[src/rtl/alu_pkg.sv]
// Shared opcode constants and FSM state type for the slice-serial ALU.
package alu_pkg;

   localparam logic [1:0] FN_AND = 2'b00;
   localparam logic [1:0] FN_OR  = 2'b01;
   localparam logic [1:0] FN_ADD = 2'b10;
   localparam logic [1:0] FN_SLT = 2'b11;

   localparam int unsigned OP_AINV = 3;
   localparam int unsigned OP_BINV = 2;

   typedef enum logic [1:0] {
      IDLE = 2'd0,
      RUN  = 2'd1,
      DONE = 2'd2
   } alu_state_t;

endpackage

[src/rtl/alu_slice.sv]
// Combinational SLICE-bit AND/OR/ADD slice with operand inversion.
module alu_slice
   import alu_pkg::*;
#(
   parameter int unsigned SLICE = 8
) (
   input  logic [SLICE-1:0] a,
   input  logic [SLICE-1:0] b,
   input  logic             ainv,
   input  logic             binv,
   input  logic [1:0]       fn,
   input  logic             cin,
   output logic [SLICE-1:0] result,
   output logic             cout,
   output logic             c_msb,
   output logic             sum_msb
);

   logic [SLICE-1:0] a_eff;
   logic [SLICE-1:0] b_eff;
   logic [SLICE:0]   sum;

   // Effective operands, ripple sum and per-function result select.
   always_comb begin
      a_eff   = ainv ? ~a : a;
      b_eff   = binv ? ~b : b;
      sum     = {1'b0, a_eff} + {1'b0, b_eff} + (SLICE+1)'(cin);
      cout    = sum[SLICE];
      sum_msb = sum[SLICE-1];
      // Carry into the top bit recovered from the sum and operand bits.
      c_msb   = sum[SLICE-1] ^ a_eff[SLICE-1] ^ b_eff[SLICE-1];
      result  = sum[SLICE-1:0];
      case (fn)
         FN_AND:  result = a_eff & b_eff;
         FN_OR:   result = a_eff | b_eff;
         default: result = sum[SLICE-1:0];
      endcase
   end

endmodule

[src/rtl/slice_serial_alu.sv]
// Multi-cycle ALU processing SLICE bits per clock, LSB slice first.
module slice_serial_alu
   import alu_pkg::*;
#(
   parameter int unsigned WIDTH = 32,
   parameter int unsigned SLICE = 8
) (
   input  logic             clk,
   input  logic             rst,
   input  logic             in_valid,
   output logic             in_ready,
   input  logic [WIDTH-1:0] a,
   input  logic [WIDTH-1:0] b,
   input  logic [3:0]       op,
   output logic             out_valid,
   input  logic             out_ready,
   output logic [WIDTH-1:0] result,
   output logic             cout,
   output logic             zero,
   output logic             overflow
);

   localparam int unsigned N     = (SLICE > 0) ? WIDTH / SLICE : 1;
   localparam int unsigned CNT_W = (N > 1) ? $clog2(N) : 1;

   if (SLICE < 1) begin : g_bad_slice
      $error("slice_serial_alu: SLICE must be at least 1");
   end else if (WIDTH % SLICE != 0) begin : g_bad_width
      $error("slice_serial_alu: WIDTH must be a multiple of SLICE");
   end

   alu_state_t       state, state_nxt;
   logic             accept, step, last;
   logic [CNT_W-1:0] cnt;
   logic             carry_q;
   logic             zero_q;
   logic [3:0]       op_q;
   logic [WIDTH-1:0] a_sh, b_sh, res_sh;

   logic [SLICE-1:0] s_res;
   logic             s_cout, s_cmsb, s_sum_msb;
   logic [WIDTH-1:0] res_full;
   logic             ovf, set, arith, is_slt, zero_nxt;

   alu_slice #(.SLICE(SLICE)) u_slice (
      .a       (a_sh[SLICE-1:0]),
      .b       (b_sh[SLICE-1:0]),
      .ainv    (op_q[OP_AINV]),
      .binv    (op_q[OP_BINV]),
      .fn      (op_q[1:0]),
      .cin     (carry_q),
      .result  (s_res),
      .cout    (s_cout),
      .c_msb   (s_cmsb),
      .sum_msb (s_sum_msb)
   );

   // State register.
   always_ff @(posedge clk or posedge rst) begin
      if (rst) state <= IDLE;
      else     state <= state_nxt;
   end

   // Next-state, handshake and datapath strobes.
   always_comb begin
      state_nxt = state;
      in_ready  = 1'b0;
      accept    = 1'b0;
      step      = 1'b0;
      last      = 1'b0;
      case (state)
         IDLE: begin
            in_ready = 1'b1;
            if (in_valid) begin
               accept    = 1'b1;
               state_nxt = RUN;
            end
         end
         RUN: begin
            step = 1'b1;
            if (cnt == CNT_W'(N - 1)) begin
               last      = 1'b1;
               state_nxt = DONE;
            end
         end
         DONE: begin
            if (out_ready) begin
               in_ready = 1'b1;
               if (in_valid) begin
                  accept    = 1'b1;
                  state_nxt = RUN;
               end else begin
                  state_nxt = IDLE;
               end
            end
         end
         default: state_nxt = IDLE;
      endcase
   end

   assign out_valid = (state == DONE);

   // Per-slice combining: shift result in from the top, derive final flags.
   always_comb begin
      res_full = WIDTH'({s_res, res_sh} >> SLICE);
      ovf      = s_cmsb ^ s_cout;
      set      = s_sum_msb ^ ovf;
      arith    = op_q[1];
      is_slt   = (op_q[1:0] == FN_SLT);
      zero_nxt = zero_q & ~(|s_res);
   end

   // Operand/accumulator shifting and result/flag capture on DONE entry.
   always_ff @(posedge clk or posedge rst) begin
      if (rst) begin
         cnt      <= '0;
         carry_q  <= 1'b0;
         zero_q   <= 1'b0;
         op_q     <= '0;
         a_sh     <= '0;
         b_sh     <= '0;
         res_sh   <= '0;
         result   <= '0;
         cout     <= 1'b0;
         zero     <= 1'b0;
         overflow <= 1'b0;
      end else if (accept) begin
         a_sh    <= a;
         b_sh    <= b;
         op_q    <= op;
         cnt     <= '0;
         carry_q <= op[OP_BINV];
         zero_q  <= 1'b1;
      end else if (step) begin
         a_sh    <= a_sh >> SLICE;
         b_sh    <= b_sh >> SLICE;
         res_sh  <= res_full;
         carry_q <= s_cout;
         zero_q  <= zero_nxt;
         cnt     <= cnt + CNT_W'(1);
         if (last) begin
            result   <= is_slt ? WIDTH'(set) : res_full;
            cout     <= arith & s_cout;
            overflow <= arith & ovf;
            zero     <= is_slt ? ~set : zero_nxt;
         end
      end
   end

endmodule

[config.mk]
export PLATFORM = asap7
export DESIGN_NAME = slice_serial_alu
export DESIGN_NICKNAME = d
export VERILOG_FILES = /design/src/rtl/alu_pkg.sv /design/src/rtl/alu_slice.sv /design/src/rtl/slice_serial_alu.sv
export SDC_FILE = /design/constraint.sdc
export NUM_CORES = 1
export LEC_CHECK = 0
export BUFFER_PORTS_ARGS = -buffer_cell BUFx4_ASAP7_75t_R
export CAP_MARGIN = 20
export CORE_MARGIN = 1
export CORE_UTILIZATION = 60
export CORNER = WC
export DETAILED_ROUTE_END_ITERATION = 7
export PLACE_DENSITY = 0.84
export SLEW_MARGIN = 0
export SYNTH_ARGS = -nofsm -noshare
export SYNTH_HDL_FRONTEND = slang
export SYNTH_SLANG_ARGS = --single-unit
export TNS_END_PERCENT = 20
[constraint.sdc]
# times in ps, capacitances in fF
create_clock -name clk -period 1540 [get_ports clk]
set_input_delay 77 -clock clk [delete_from_list [all_inputs] [get_ports clk]]
set_output_delay 77 -clock clk [all_outputs]
set_load 1 [all_outputs]
==> impl_metrics.env, run 1 <==
export IMPL_outcome="complete, no violations"
export IMPL_synth_top_area_share_pct=50.0
export IMPL_dpl_worst_slack_ps=751
export IMPL_p_per_area_nw_per_um2=4460
export IMPL_ff2ff_setup_slack_ps=740
export IMPL_period_minus_slack_ps=800
export IMPL_io_buffers=108
export IMPL_layout_drive_gt1_share_pct=26.9
export IMPL_critPathMaxFanout=10
export IMPL_clk_latency_ps=125
export IMPL_critPathKind="reg -> reg"
export IMPL_rows=47
export IMPL_grt_util_all_layers_pct=11.2
export IMPL_pwr_share_seq_pct=29.1
export IMPL_timing_final_crit_share_pct=52.0
export IMPL_cp_end_kind="flip-flop"
export IMPL_grt_pass1_vias=6781
export IMPL_detail_route_wirelength_mm=1.97
export IMPL_drv_slew=0
export IMPL_ys_top_cells_by_area="DFFASRHQNx1 (50%), AO21x1 (6.4%), AO32x1 (5.9%)"
export IMPL_drt_iter0_markers=308
export IMPL_via_count=7170
export IMPL_drc=0
export IMPL_ys_ff_latch=133
export IMPL_fin_setup_tns_ps=0
export IMPL_wl_per_cell_um=1.92
export IMPL_switchingPower_mw=0.223
export IMPL_arrival_ps=892
export IMPL_seq_area_frac_synth_pct=50.0
export IMPL_io_pins=109
export IMPL_overflow=0
export IMPL_grt_pass1_wl_mm=3.29
export IMPL_numCtsBuffers=17
export IMPL_first_pass_iters=4
export IMPL_yosys_area_top_type="DFFASRHQNx1"
export IMPL_clockPowerShare_pct=13.7
export IMPL_area_growth_pct=22.4
export IMPL_gp_congestion=0.555
export IMPL_synth_cell_type_count=43
export IMPL_drv_cap=0
export IMPL_ctsResizeCount=0
export IMPL_dieHeight_um=15.0
export IMPL_skew_ps=7.90
export IMPL_finalPower_mw=0.551
export IMPL_max_vdd_ir_drop_v=0.00187
export IMPL_setup_viol=0
export IMPL_cts_sinks=133
export IMPL_antenna_left=0
export IMPL_synth_warning_count=1
export IMPL_dp_hpwl_mm=1.40
export IMPL_combPwrFrac_pct=57.3
export IMPL_grt_max_degree=70
export IMPL_die_area_um2=224
export IMPL_fp_dieW_um=15.0
export IMPL_p_sw_share_pct=40.5
export IMPL_hold_path_class="in -> reg"
export IMPL_rsz0062_at_grt="no"
export IMPL_start_util_pct=61.6
export IMPL_syn_area_um2=101
export IMPL_clockBufferDepth=2
export IMPL_fillers=758
export IMPL_crit_required_ps=1631
export IMPL_p_leak_nw=1160
export IMPL_diodes=0
export IMPL_syn_area_per_cell_um2=0.148
export IMPL_netlist_instances=681
export IMPL_cp_start_kind="flip-flop"
export IMPL_cts_root_buf="BUFx4"
export IMPL_max_freq_ghz=1.25
export IMPL_avgViaCountPerCell=7.01
export IMPL_cts_htree_levels=4
export IMPL_final_nets=991
export IMPL_clk_pin_slew_ps=23
export IMPL_cts_tree="done"
export IMPL_hold_viol=0
export IMPL_post_cts_repair_setup_buffers=0
export IMPL_worstMarginPinSlew_ps=267
export IMPL_core_area_um2=164
export IMPL_final_setup_worst_slack_ps=740
export IMPL_power_internal_mw=0.326
export IMPL_slew_headroom_pct=16.6
[logic make-up after synthesis]
family | count (synthesis) | synth area share (%)
other | 1 | 0.0434
DFF | 133 | 50.0
and+or+nand+nor | 131 | 11.8
adders and majority gates | 10 | 1.53
xor gates and xnor gates | 27 | 4.37
AOI/OAI and AO/OA | 215 | 23.3
buffers and inverters | 164 | 9.01
[repair_timing]
action | in CTS | in global routing
hold endpoints to repair | 17 | 0
hold buffers | 17 | 0
endpoints found under the setup margin | 0 | 0
[cell usage in the layout, fill, tap and decap left out, drive strengths merged, types with 2 or more instances in the layout]
| master | n |
|---|---|
| AND2 | 16 |
| AND3 | 39 |
| AND4 | 4 |
| AO21 | 74 |
| AO221 | 4 |
| AO32 | 51 |
| AOI21 | 26 |
| BUF | 152 |
| CKINVDC | 2 |
| DFFASRHQN | 133 |
| FA | 3 |
| INV | 126 |
| MAJ | 7 |
| NAND2 | 15 |
| NOR2 | 10 |
| OA21 | 15 |
| OA211 | 2 |
| OA31 | 2 |
| OAI21 | 28 |
| OAI22 | 9 |
| OR2 | 13 |
| OR3 | 30 |
| OR4 | 2 |
| TIEHI | 133 |
| XNOR2 | 13 |
| XOR2 | 14 |
[final cells by class]
cell class                 count  area, um2  share of cell area (%)
clock buffer                  19       3.51                    2.85
clock inverter                13       1.63                    1.32
inverter                     115       5.09                    4.12
multi-input combinational    383       41.3                    33.5
sequential                   133       50.4                    40.9
tap                           94       2.74                    2.22
tie                          133       5.82                    4.71
timing repair buffer         133       12.9                    10.5
[state kept, by name, summed over array words and instances, names as in the netlist, 2 cells and up]
signal  cells
op_q        4
result     32
b_sh       32
a_sh       32
cnt         2
res_sh     24
state       2
[Yosys cell counts, drive strengths merged]
library cell and n:
INV 115, AO22 1, TIEHI 1, AOI21 26, BUF 49, AO221 4, DFFASRHQN 133, AND3 39
OR4 2, XNOR2 13, NAND3 1, AOI22 1, OR2 13, MAJ 7, OA21 15, OA22 1
XOR2 14, AOI211 1, AND4 4, OA31 2, OR3 30, AO32 51, AND2 16, FA 3
AND5 1, OA211 2, AO21 74, NOR2 10, OAI22 9, OAI21 28, NAND2 15
[per-layer routing]
metal	vias up	track usage, %	routed length, um
M7	-	0	0
M6	0	0	0
M5	0	3.36	63
M4	63	3.58	242
M3	566	22.8	1020
M2	3894	25.1	639
M1	2647	-	-
[critical path, stage by stage, from the launching register on]
cell and delay, ps:
DFFASRHQNx1 159, XOR2x2 78, FAx1 34, INVx1 27, FAx1 41, INVx1 31
FAx1 58, INVx1 35, XNOR2x2 49, OA21x2 31, AO21x1 43, AND3x1 45
AND4x1 46, AND4x1 52, AO22x2 37
[power by group through the flow]
stage | clock [mW] | combinational (mW) | sequential, mW
4_1_cts | 0.0755 | 0.314 | 0.160
5_1_grt | 0.0785 | 0.330 | 0.163
2_1_floorplan | 0 | 0.282 | 0.153
3_3_place_gp | 0 | 0.305 | 0.161
3_5_place_dp | 0 | 0.311 | 0.162
6_report | 0.0752 | 0.315 | 0.160
[stage by stage]
| step | cells | hold WS [ps] | instance area (um2) | utilization [%] |
|---|---|---|---|---|
| after CTS | 1023 | 3.11 | 123 | 75.3 |
| final | 1023 | 3.84 | 123 | 75.3 |
| after floorplan | 813 | 79.0 | 107 | - |
| after detailed placement | 974 | 82.6 | 117 | 71.5 |
| after global placement | 974 | 81.9 | 117 | 71.5 |
| after global routing | 1023 | 0.727 | 123 | 75.3 |
[final timing paths]
path,startpoint,endpoint,cells past startpoint
worst max-delay path,op_q[2]$_DFFE_PP0P_,zero$_DFFE_PP0P_,14
worst min-delay path,op[2],op_q[2]$_DFFE_PP0P_,3
worst max register to register,op_q[2]$_DFFE_PP0P_,zero$_DFFE_PP0P_,14
worst min register to register,result[9]$_DFFE_PP0P_,result[9]$_DFFE_PP0P_,1
max in group asynchronous,rst,op_q[1]$_DFFE_PP0P_,3
min in group asynchronous,rst,result[3]$_DFFE_PP0P_,2
Power figures use the tool's default switching activity.
==> run 2: changes to the inputs <==
--- a/config.mk
+++ b/config.mk
@@ -5,13 +5,14 @@
 export SDC_FILE = /design/constraint.sdc
 export NUM_CORES = 1
 export LEC_CHECK = 0
+export ABC_AREA = 1
 export BUFFER_PORTS_ARGS = -buffer_cell BUFx4_ASAP7_75t_R
 export CAP_MARGIN = 20
 export CORE_MARGIN = 1
-export CORE_UTILIZATION = 60
+export CORE_UTILIZATION = 58
 export CORNER = WC
 export DETAILED_ROUTE_END_ITERATION = 7
-export PLACE_DENSITY = 0.84
+export PLACE_DENSITY = 0.82
 export SLEW_MARGIN = 0
 export SYNTH_ARGS = -nofsm -noshare
 export SYNTH_HDL_FRONTEND = slang
==> constraint.sdc (replaced) <==
# times in ps, capacitances in fF
create_clock -name clk -period 840 [get_ports clk]
set_input_delay 42 -clock clk [delete_from_list [all_inputs] [get_ports clk]]
set_output_delay 42 -clock clk [all_outputs]
set_load 1 [all_outputs]
==> impl_metrics.env, run 2 <==
export IMPL_async_flop_share_pct=100
export IMPL_cp_slowest_stage_delay_ps=99
export IMPL_cp_common_cell="NAND2x1"
export IMPL_post_cts_repair_setup_buffers=0
export IMPL_grt_pass1_wl_mm=3.39
export IMPL_timing_final_crit_share_pct=83.2
export IMPL_clockBufferDepth=2
export IMPL_gp_congestion=0.562
export IMPL_critPathMaxFanout=2
export IMPL_layout_drive_gt1_share_pct=28.9
export IMPL_max_freq_ghz=1.43
export IMPL_synth_most_common_cell="INVx1"
export IMPL_avgViaCountPerCell=6.67
export IMPL_drv_cap=0
export IMPL_hold_viol=0
export IMPL_synth_commonest_cells="INVx1 (154), DFFASRHQNx1 (133), AND3x1 (66)"
export IMPL_rows=48
export IMPL_core_area_um2=170
export IMPL_skew_ps=8.31
export IMPL_synth_top_area_share_pct=50.1
export IMPL_ys_flop_type="DFFASRHQNx1"
export IMPL_critPathKind="reg -> reg"
export IMPL_cts_sinks=133
export IMPL_netlist_instances=694
export IMPL_cp_end_kind="flip-flop"
export IMPL_final_cell_mix="INVx1 (153), DFFASRHQNx1 (133), TIEHIx1 (133)"
export IMPL_area_growth_pct=27.7
export IMPL_dpl_worst_slack_ps=164
export IMPL_ys_top_cells_by_area="DFFASRHQNx1 (50%), AO221x1 (7.0%), INVx1 (6.7%)"
export IMPL_outcome="complete, no violations"
export IMPL_dieHeight_um=15.2
export IMPL_die_area_um2=230
export IMPL_drc=0
export IMPL_cts_tree="done"
export IMPL_syn_area_per_cell_um2=0.145
export IMPL_worstMarginPinSlew_ps=273
export IMPL_yosys_area_top_type="DFFASRHQNx1"
export IMPL_crit_cells=17
export IMPL_dp_hpwl_mm=1.40
export IMPL_crit_chain="XNOR2x2, INVx1, FAx1, INVx1, FAx1, INVx1, FAx1, NAND2x1, OAI21x1, NAND2x1, NOR2x1, NAND2x1, NOR2x1, NAND2x1, NOR2x1, NAND2x1, AOI22x1"
export IMPL_period_minus_slack_ps=699
export IMPL_numCtsBuffers=17
export IMPL_clk_pin_slew_ps=25
export IMPL_grt_max_degree=87
export IMPL_drv_slew=0
export IMPL_rr_worst_depth=17
export IMPL_antenna_left=0
export IMPL_slew_headroom_pct=14.5
export IMPL_overflow=0
export IMPL_grt_util_all_layers_pct=11.4
export IMPL_clk_latency_ps=125
export IMPL_cts_root_buf="BUFx4"
export IMPL_io_pins=109
export IMPL_drt_iter0_markers=275
export IMPL_cp_start_kind="flip-flop"
export IMPL_final_nets=1067
export IMPL_io_buffers=108
export IMPL_detail_route_wirelength_mm=2.06
export IMPL_seq_area_frac_synth_pct=50.1
export IMPL_synth_cell_type_count=33
export IMPL_fin_setup_tns_ps=0
export IMPL_diodes=0
export IMPL_wl_per_cell_um=1.87
export IMPL_critical_path_buf_inv_count=3
export IMPL_ys_ff_latch=133
export IMPL_biggestRegsByFlops="a_sh x32, b_sh x32, result x32"
export IMPL_via_count=7349
export IMPL_hold_path_class="in -> reg"
export IMPL_first_pass_iters=4
export IMPL_fp_dieW_um=15.2
export IMPL_hold_path_depth=4
export IMPL_crit_required_ps=951
export IMPL_grt_pass1_vias=7046
export IMPL_rsz0062_at_grt="no"
export IMPL_synth_warning_count=1
export IMPL_syn_area_um2=101
export IMPL_final_setup_worst_slack_ps=141
export IMPL_start_util_pct=59.1
export IMPL_cts_htree_levels=4
export IMPL_setup_viol=0
export IMPL_final_common_cell="INVx1"
export IMPL_crit_family="simple AND/OR/NAND/NOR gates"
export IMPL_arrival_ps=810
export IMPL_slowest_stage="DFFASRHQNx1"
[run 2: final cells by class]
| type | count | area [um2] |
|---|---|---|
| multi-input combinational | 338 | 38.1 |
| clock buffer | 17 | 3.37 |
| clock inverter | 15 | 2.30 |
| sequential | 133 | 50.4 |
| inverter | 161 | 7.22 |
| fill | 738 | 41.7 |
| tie | 133 | 5.82 |
| timing repair buffer | 208 | 18.4 |
| tap | 96 | 2.80 |
[run 2: metal layers]
layer	wire, um	global-route usage [%]	vias up
M1	-	-	2724
M7	0	0	-
M3	1090	24.1	586
M5	60	2.98	0
M2	645	24.8	3968
M4	267	3.83	71
M6	0	0	0
[run 2: stage by stage]
stage | utilization, % | std cells | hold WS [ps] | area (um2)
after floorplan | - | 826 | 52.6 | 106
after global placement | 68.2 | 977 | 83.6 | 116
after detailed placement | 68.2 | 977 | 86.2 | 116
after CTS | 75.4 | 1099 | 2.22 | 128
after global routing | 75.5 | 1101 | 3.72 | 128
final | 75.5 | 1101 | 9.63 | 128
[run 2: kinds of logic (layout without fill, tap and decap cells)]
| group | after synthesis | in the layout | synth area share, % |
|---|---|---|---|
| xor+xnor | 20 | 20 | 3.22 |
| simple gates | 149 | 149 | 13.9 |
| other cells | 1 | 133 | 0.0435 |
| flops | 133 | 133 | 50.1 |
| buf+inv | 222 | 401 | 12.0 |
| fa+ha+maj | 3 | 3 | 0.609 |
| compound gates | 166 | 166 | 20.2 |
[run 2: timing repair]
item / in CTS / in global routing
hold buffers: 90 / 2
hold endpoints to repair: 117 / 2
resized for setup: 0 / 0
[run 2: path summary, 6_finish.rpt]
kind                                     endpoint                    from  slack [ps]
min reg2reg                result[25]$_DFFE_PP0P_  result[25]$_DFFE_PP0P_          86
max in group asynchronous        zero$_DFFE_PP0P_                     rst         582
min in group asynchronous    a_sh[25]$_DFFE_PP0P_                     rst          16
max                            zero_q$_DFFE_PP0P_     a_sh[0]$_DFFE_PP0P_         141
min                          a_sh[23]$_DFFE_PP0P_                   a[23]          10
max reg2reg                    zero_q$_DFFE_PP0P_     a_sh[0]$_DFFE_PP0P_         141
[run 2: worst min-delay path, delay by kind of cell]
family,cells,cell delay (ps)
buffers and inverters,2,60
AND/OR/NAND/NOR,1,24
AO/OA/AOI/OAI,1,32
Power of run 2 is left out: the tool's default activity adds up to more than one toggle a clock period on the data nets, which glitch-free logic cannot reach.
==> run 3: changes to the inputs <==
--- a/config.mk
+++ b/config.mk
@@ -5,14 +5,14 @@
 export SDC_FILE = /design/constraint.sdc
 export NUM_CORES = 1
 export LEC_CHECK = 0
-export ABC_AREA = 1
+export ABC_AREA = 0
 export BUFFER_PORTS_ARGS = -buffer_cell BUFx4_ASAP7_75t_R
 export CAP_MARGIN = 20
 export CORE_MARGIN = 1
-export CORE_UTILIZATION = 58
+export CORE_UTILIZATION = 53
 export CORNER = WC
 export DETAILED_ROUTE_END_ITERATION = 7
-export PLACE_DENSITY = 0.82
+export PLACE_DENSITY = 0.79
 export SLEW_MARGIN = 0
 export SYNTH_ARGS = -nofsm -noshare
 export SYNTH_HDL_FRONTEND = slang
==> constraint.sdc (replaced) <==
# times in ps, capacitances in fF
create_clock -name clk -period 617 [get_ports clk]
set_input_delay 30.85 -clock clk [delete_from_list [all_inputs] [get_ports clk]]
set_output_delay 30.85 -clock clk [all_outputs]
set_load 1 [all_outputs]
==> impl_metrics.env, run 3 (synthesized netlist as in run 1, its figures left out) <==
export IMPL_final_cell_mix="BUFx2 (182), DFFASRHQNx1 (133), TIEHIx1 (133)"
export IMPL_worstMarginPinSlew_ps=249
export IMPL_critical_path_endpoint="zero_q$_DFFE_PP0P_"
export IMPL_cp_slowest_stage_delay_ps=99
export IMPL_crit_start="op_q[2]$_DFFE_PP0P_"
export IMPL_avgViaCountPerCell=6.79
export IMPL_fp_dieW_um=15.8
export IMPL_drt_iter0_markers=276
export IMPL_clockBufferDepth=2
export IMPL_critical_path_buf_inv_count=3
export IMPL_cts_root_buf="BUFx4"
export IMPL_io_buffers=108
export IMPL_clk_latency_ps=126
export IMPL_detail_route_wirelength_mm=2.28
export IMPL_final_cell_area_um2=136
export IMPL_outcome="complete, but fails checks"
export IMPL_crit_required_ps=709
export IMPL_die_area_um2=249
export IMPL_crit_chain="XOR2x2, FAx1, INVx1, FAx1, INVx1, FAx1, INVx1, XNOR2x2, OA21x2, AO21x1, AND3x1, AND4x1, AND4x1, OA21x2"
export IMPL_skew_ps=10.1
export IMPL_rr_worst_depth=14
export IMPL_via_count=8112
export IMPL_period_minus_slack_ps=674
export IMPL_antenna_left=0
export IMPL_grt_util_all_layers_pct=11.2
export IMPL_cts_htree_levels=4
export IMPL_final_nets=1158
export IMPL_wl_m2_um=707
export IMPL_timing_final_crit_share_pct=109
export IMPL_biggestRegsByFlops="a_sh x32, b_sh x32, result x32"
export IMPL_cts_tree="done"
export IMPL_timing_rr_end="zero_q$_DFFE_PP0P_"
export IMPL_fin_setup_tns_ps=-279
export IMPL_routed_wl_m4_um=275
export IMPL_start_util_pct=54.5
export IMPL_dp_hpwl_mm=1.45
export IMPL_grt_max_degree=75
export IMPL_final_setup_worst_slack_ps=-56.6
export IMPL_crit_family="simple AND/OR/NAND/NOR gates"
export IMPL_failed_checks="setup timing"
export IMPL_layout_drive_gt1_share_pct=38.0
export IMPL_hold_viol=0
export IMPL_max_vdd_ir_drop_v=0.00522
export IMPL_drc=0
export IMPL_grt_pass1_wl_mm=3.59
export IMPL_drv_cap=0
export IMPL_max_freq_ghz=1.48
export IMPL_cp_start_kind="flip-flop"
export IMPL_crit_cells=14
export IMPL_grt_pass1_vias=7490
export IMPL_p_per_area_nw_per_um2=10900
export IMPL_numCtsBuffers=17
export IMPL_clk_pin_slew_ps=21
export IMPL_io_pins=109
export IMPL_utilization_pct=73.6
export IMPL_slew_headroom_pct=22.1
export IMPL_ff2ff_setup_slack_ps=-57
export IMPL_rsz0062_at_grt="yes"
export IMPL_critPathKind="reg -> reg"
export IMPL_highest_layer="M5"
export IMPL_cts_sinks=133
export IMPL_arrival_ps=766
export IMPL_worstReg2RegStart="op_q[2]$_DFFE_PP0P_"
export IMPL_dieHeight_um=15.8
export IMPL_holdWs_ps=4.40
export IMPL_finalPower_mw=1.48
export IMPL_core_area_um2=185
export IMPL_dpl_cell_area_um2=120
export IMPL_wl_m3_mm=1.22
export IMPL_hold_path_class="in -> reg"
export IMPL_final_common_cell="BUFx2"
export IMPL_rows=50
export IMPL_cp_end_kind="flip-flop"
export IMPL_diodes=0
export IMPL_setup_viol=9
export IMPL_first_pass_iters=4
export IMPL_wl_per_cell_um=1.91
export IMPL_p_leak_nw=1350
export IMPL_drv_slew=0
export IMPL_critPathMaxFanout=2
export IMPL_overflow=0
export IMPL_area_growth_pct=35.2
export IMPL_slowest_stage="DFFASRHQNx1"
export IMPL_gp_congestion=0.562
## run 3: changes by cell type in the layout (fill, tap and decap cells not counted), sizes merged, moves of 27 or more
cell / previous run / this run
AO32: 18 / 51
BUF: 225 / 326
AO221: 48 / 4
AND3: 66 / 39
OR3: 1 / 30
AO21: 36 / 74
INV: 173 / 120
NOR2: 37 / 10
## run 3: power breakdown
group | total (mW) | internal, mW | switching [mW]
Combinational | 0.891 | 0.456 | 0.434
Clock | 0.204 | 0.126 | 0.0785
Sequential | 0.385 | 0.328 | 0.0567
Total | 1.48 | 0.910 | 0.569
## run 3: tightest hold or removal path, stage by stage
cell	delay, ps
BUFx2	24
BUFx4	37
AO32x1	29
AO21x1	27
## run 3: how the worst min path moves through the flow
stage                                       to  slack [ps]  cells past startpoint  start
after global routing       b_sh[9]$_DFFE_PP0P_          -1                      4   b[9]
after global placement    a_sh[24]$_DFFE_PP0P_          79                      2  a[24]
after floorplan           a_sh[24]$_DFFE_PP0P_          41                      1  a[24]
after detailed placement  b_sh[24]$_DFFE_PP0P_          79                      2  b[24]
after CTS                 b_sh[26]$_DFFE_PP0P_        0.06                      4  b[26]
final                      b_sh[1]$_DFFE_PP0P_           4                      4   b[1]
## run 3: routing by layer
metal | GRT usage, % | vias up
M4 | 3.50 | 82
M7 | 0 | -
M2 | 23.8 | 4405
M3 | 24.2 | 645
M1 | - | 2980
M5 | 3.24 | 0
M6 | 0 | 0
## run 3: area by class of cell
| class | instances | area (um2) |
|---|---|---|
| sequential | 133 | 50.4 |
| fill | 854 | 48.9 |
| multi-input combinational | 383 | 41.3 |
| timing repair buffer | 300 | 25.6 |
| tie | 133 | 5.82 |
| inverter | 115 | 5.10 |
| clock buffer | 26 | 4.75 |
| tap | 100 | 2.92 |
| clock inverter | 5 | 0.423 |
## run 3: timing repair
action | CTS | global route
endpoints found under the hold margin | 143 | 19
resized for setup | 6 | 4
pin swaps | 3 | 9
setup buffers | 1 | 1
hold buffers | 134 | 19
setup endpoints to repair | 10 | 9
## run 3: stage by stage
step           std cells  setup slack [ps]
3_5_place_dp        1009             -53.2
5_1_grt             1195             -79.8
4_1_cts             1175             -54.9
6_report            1195             -56.6
3_3_place_gp        1009             -40.7
2_1_floorplan        813              -100
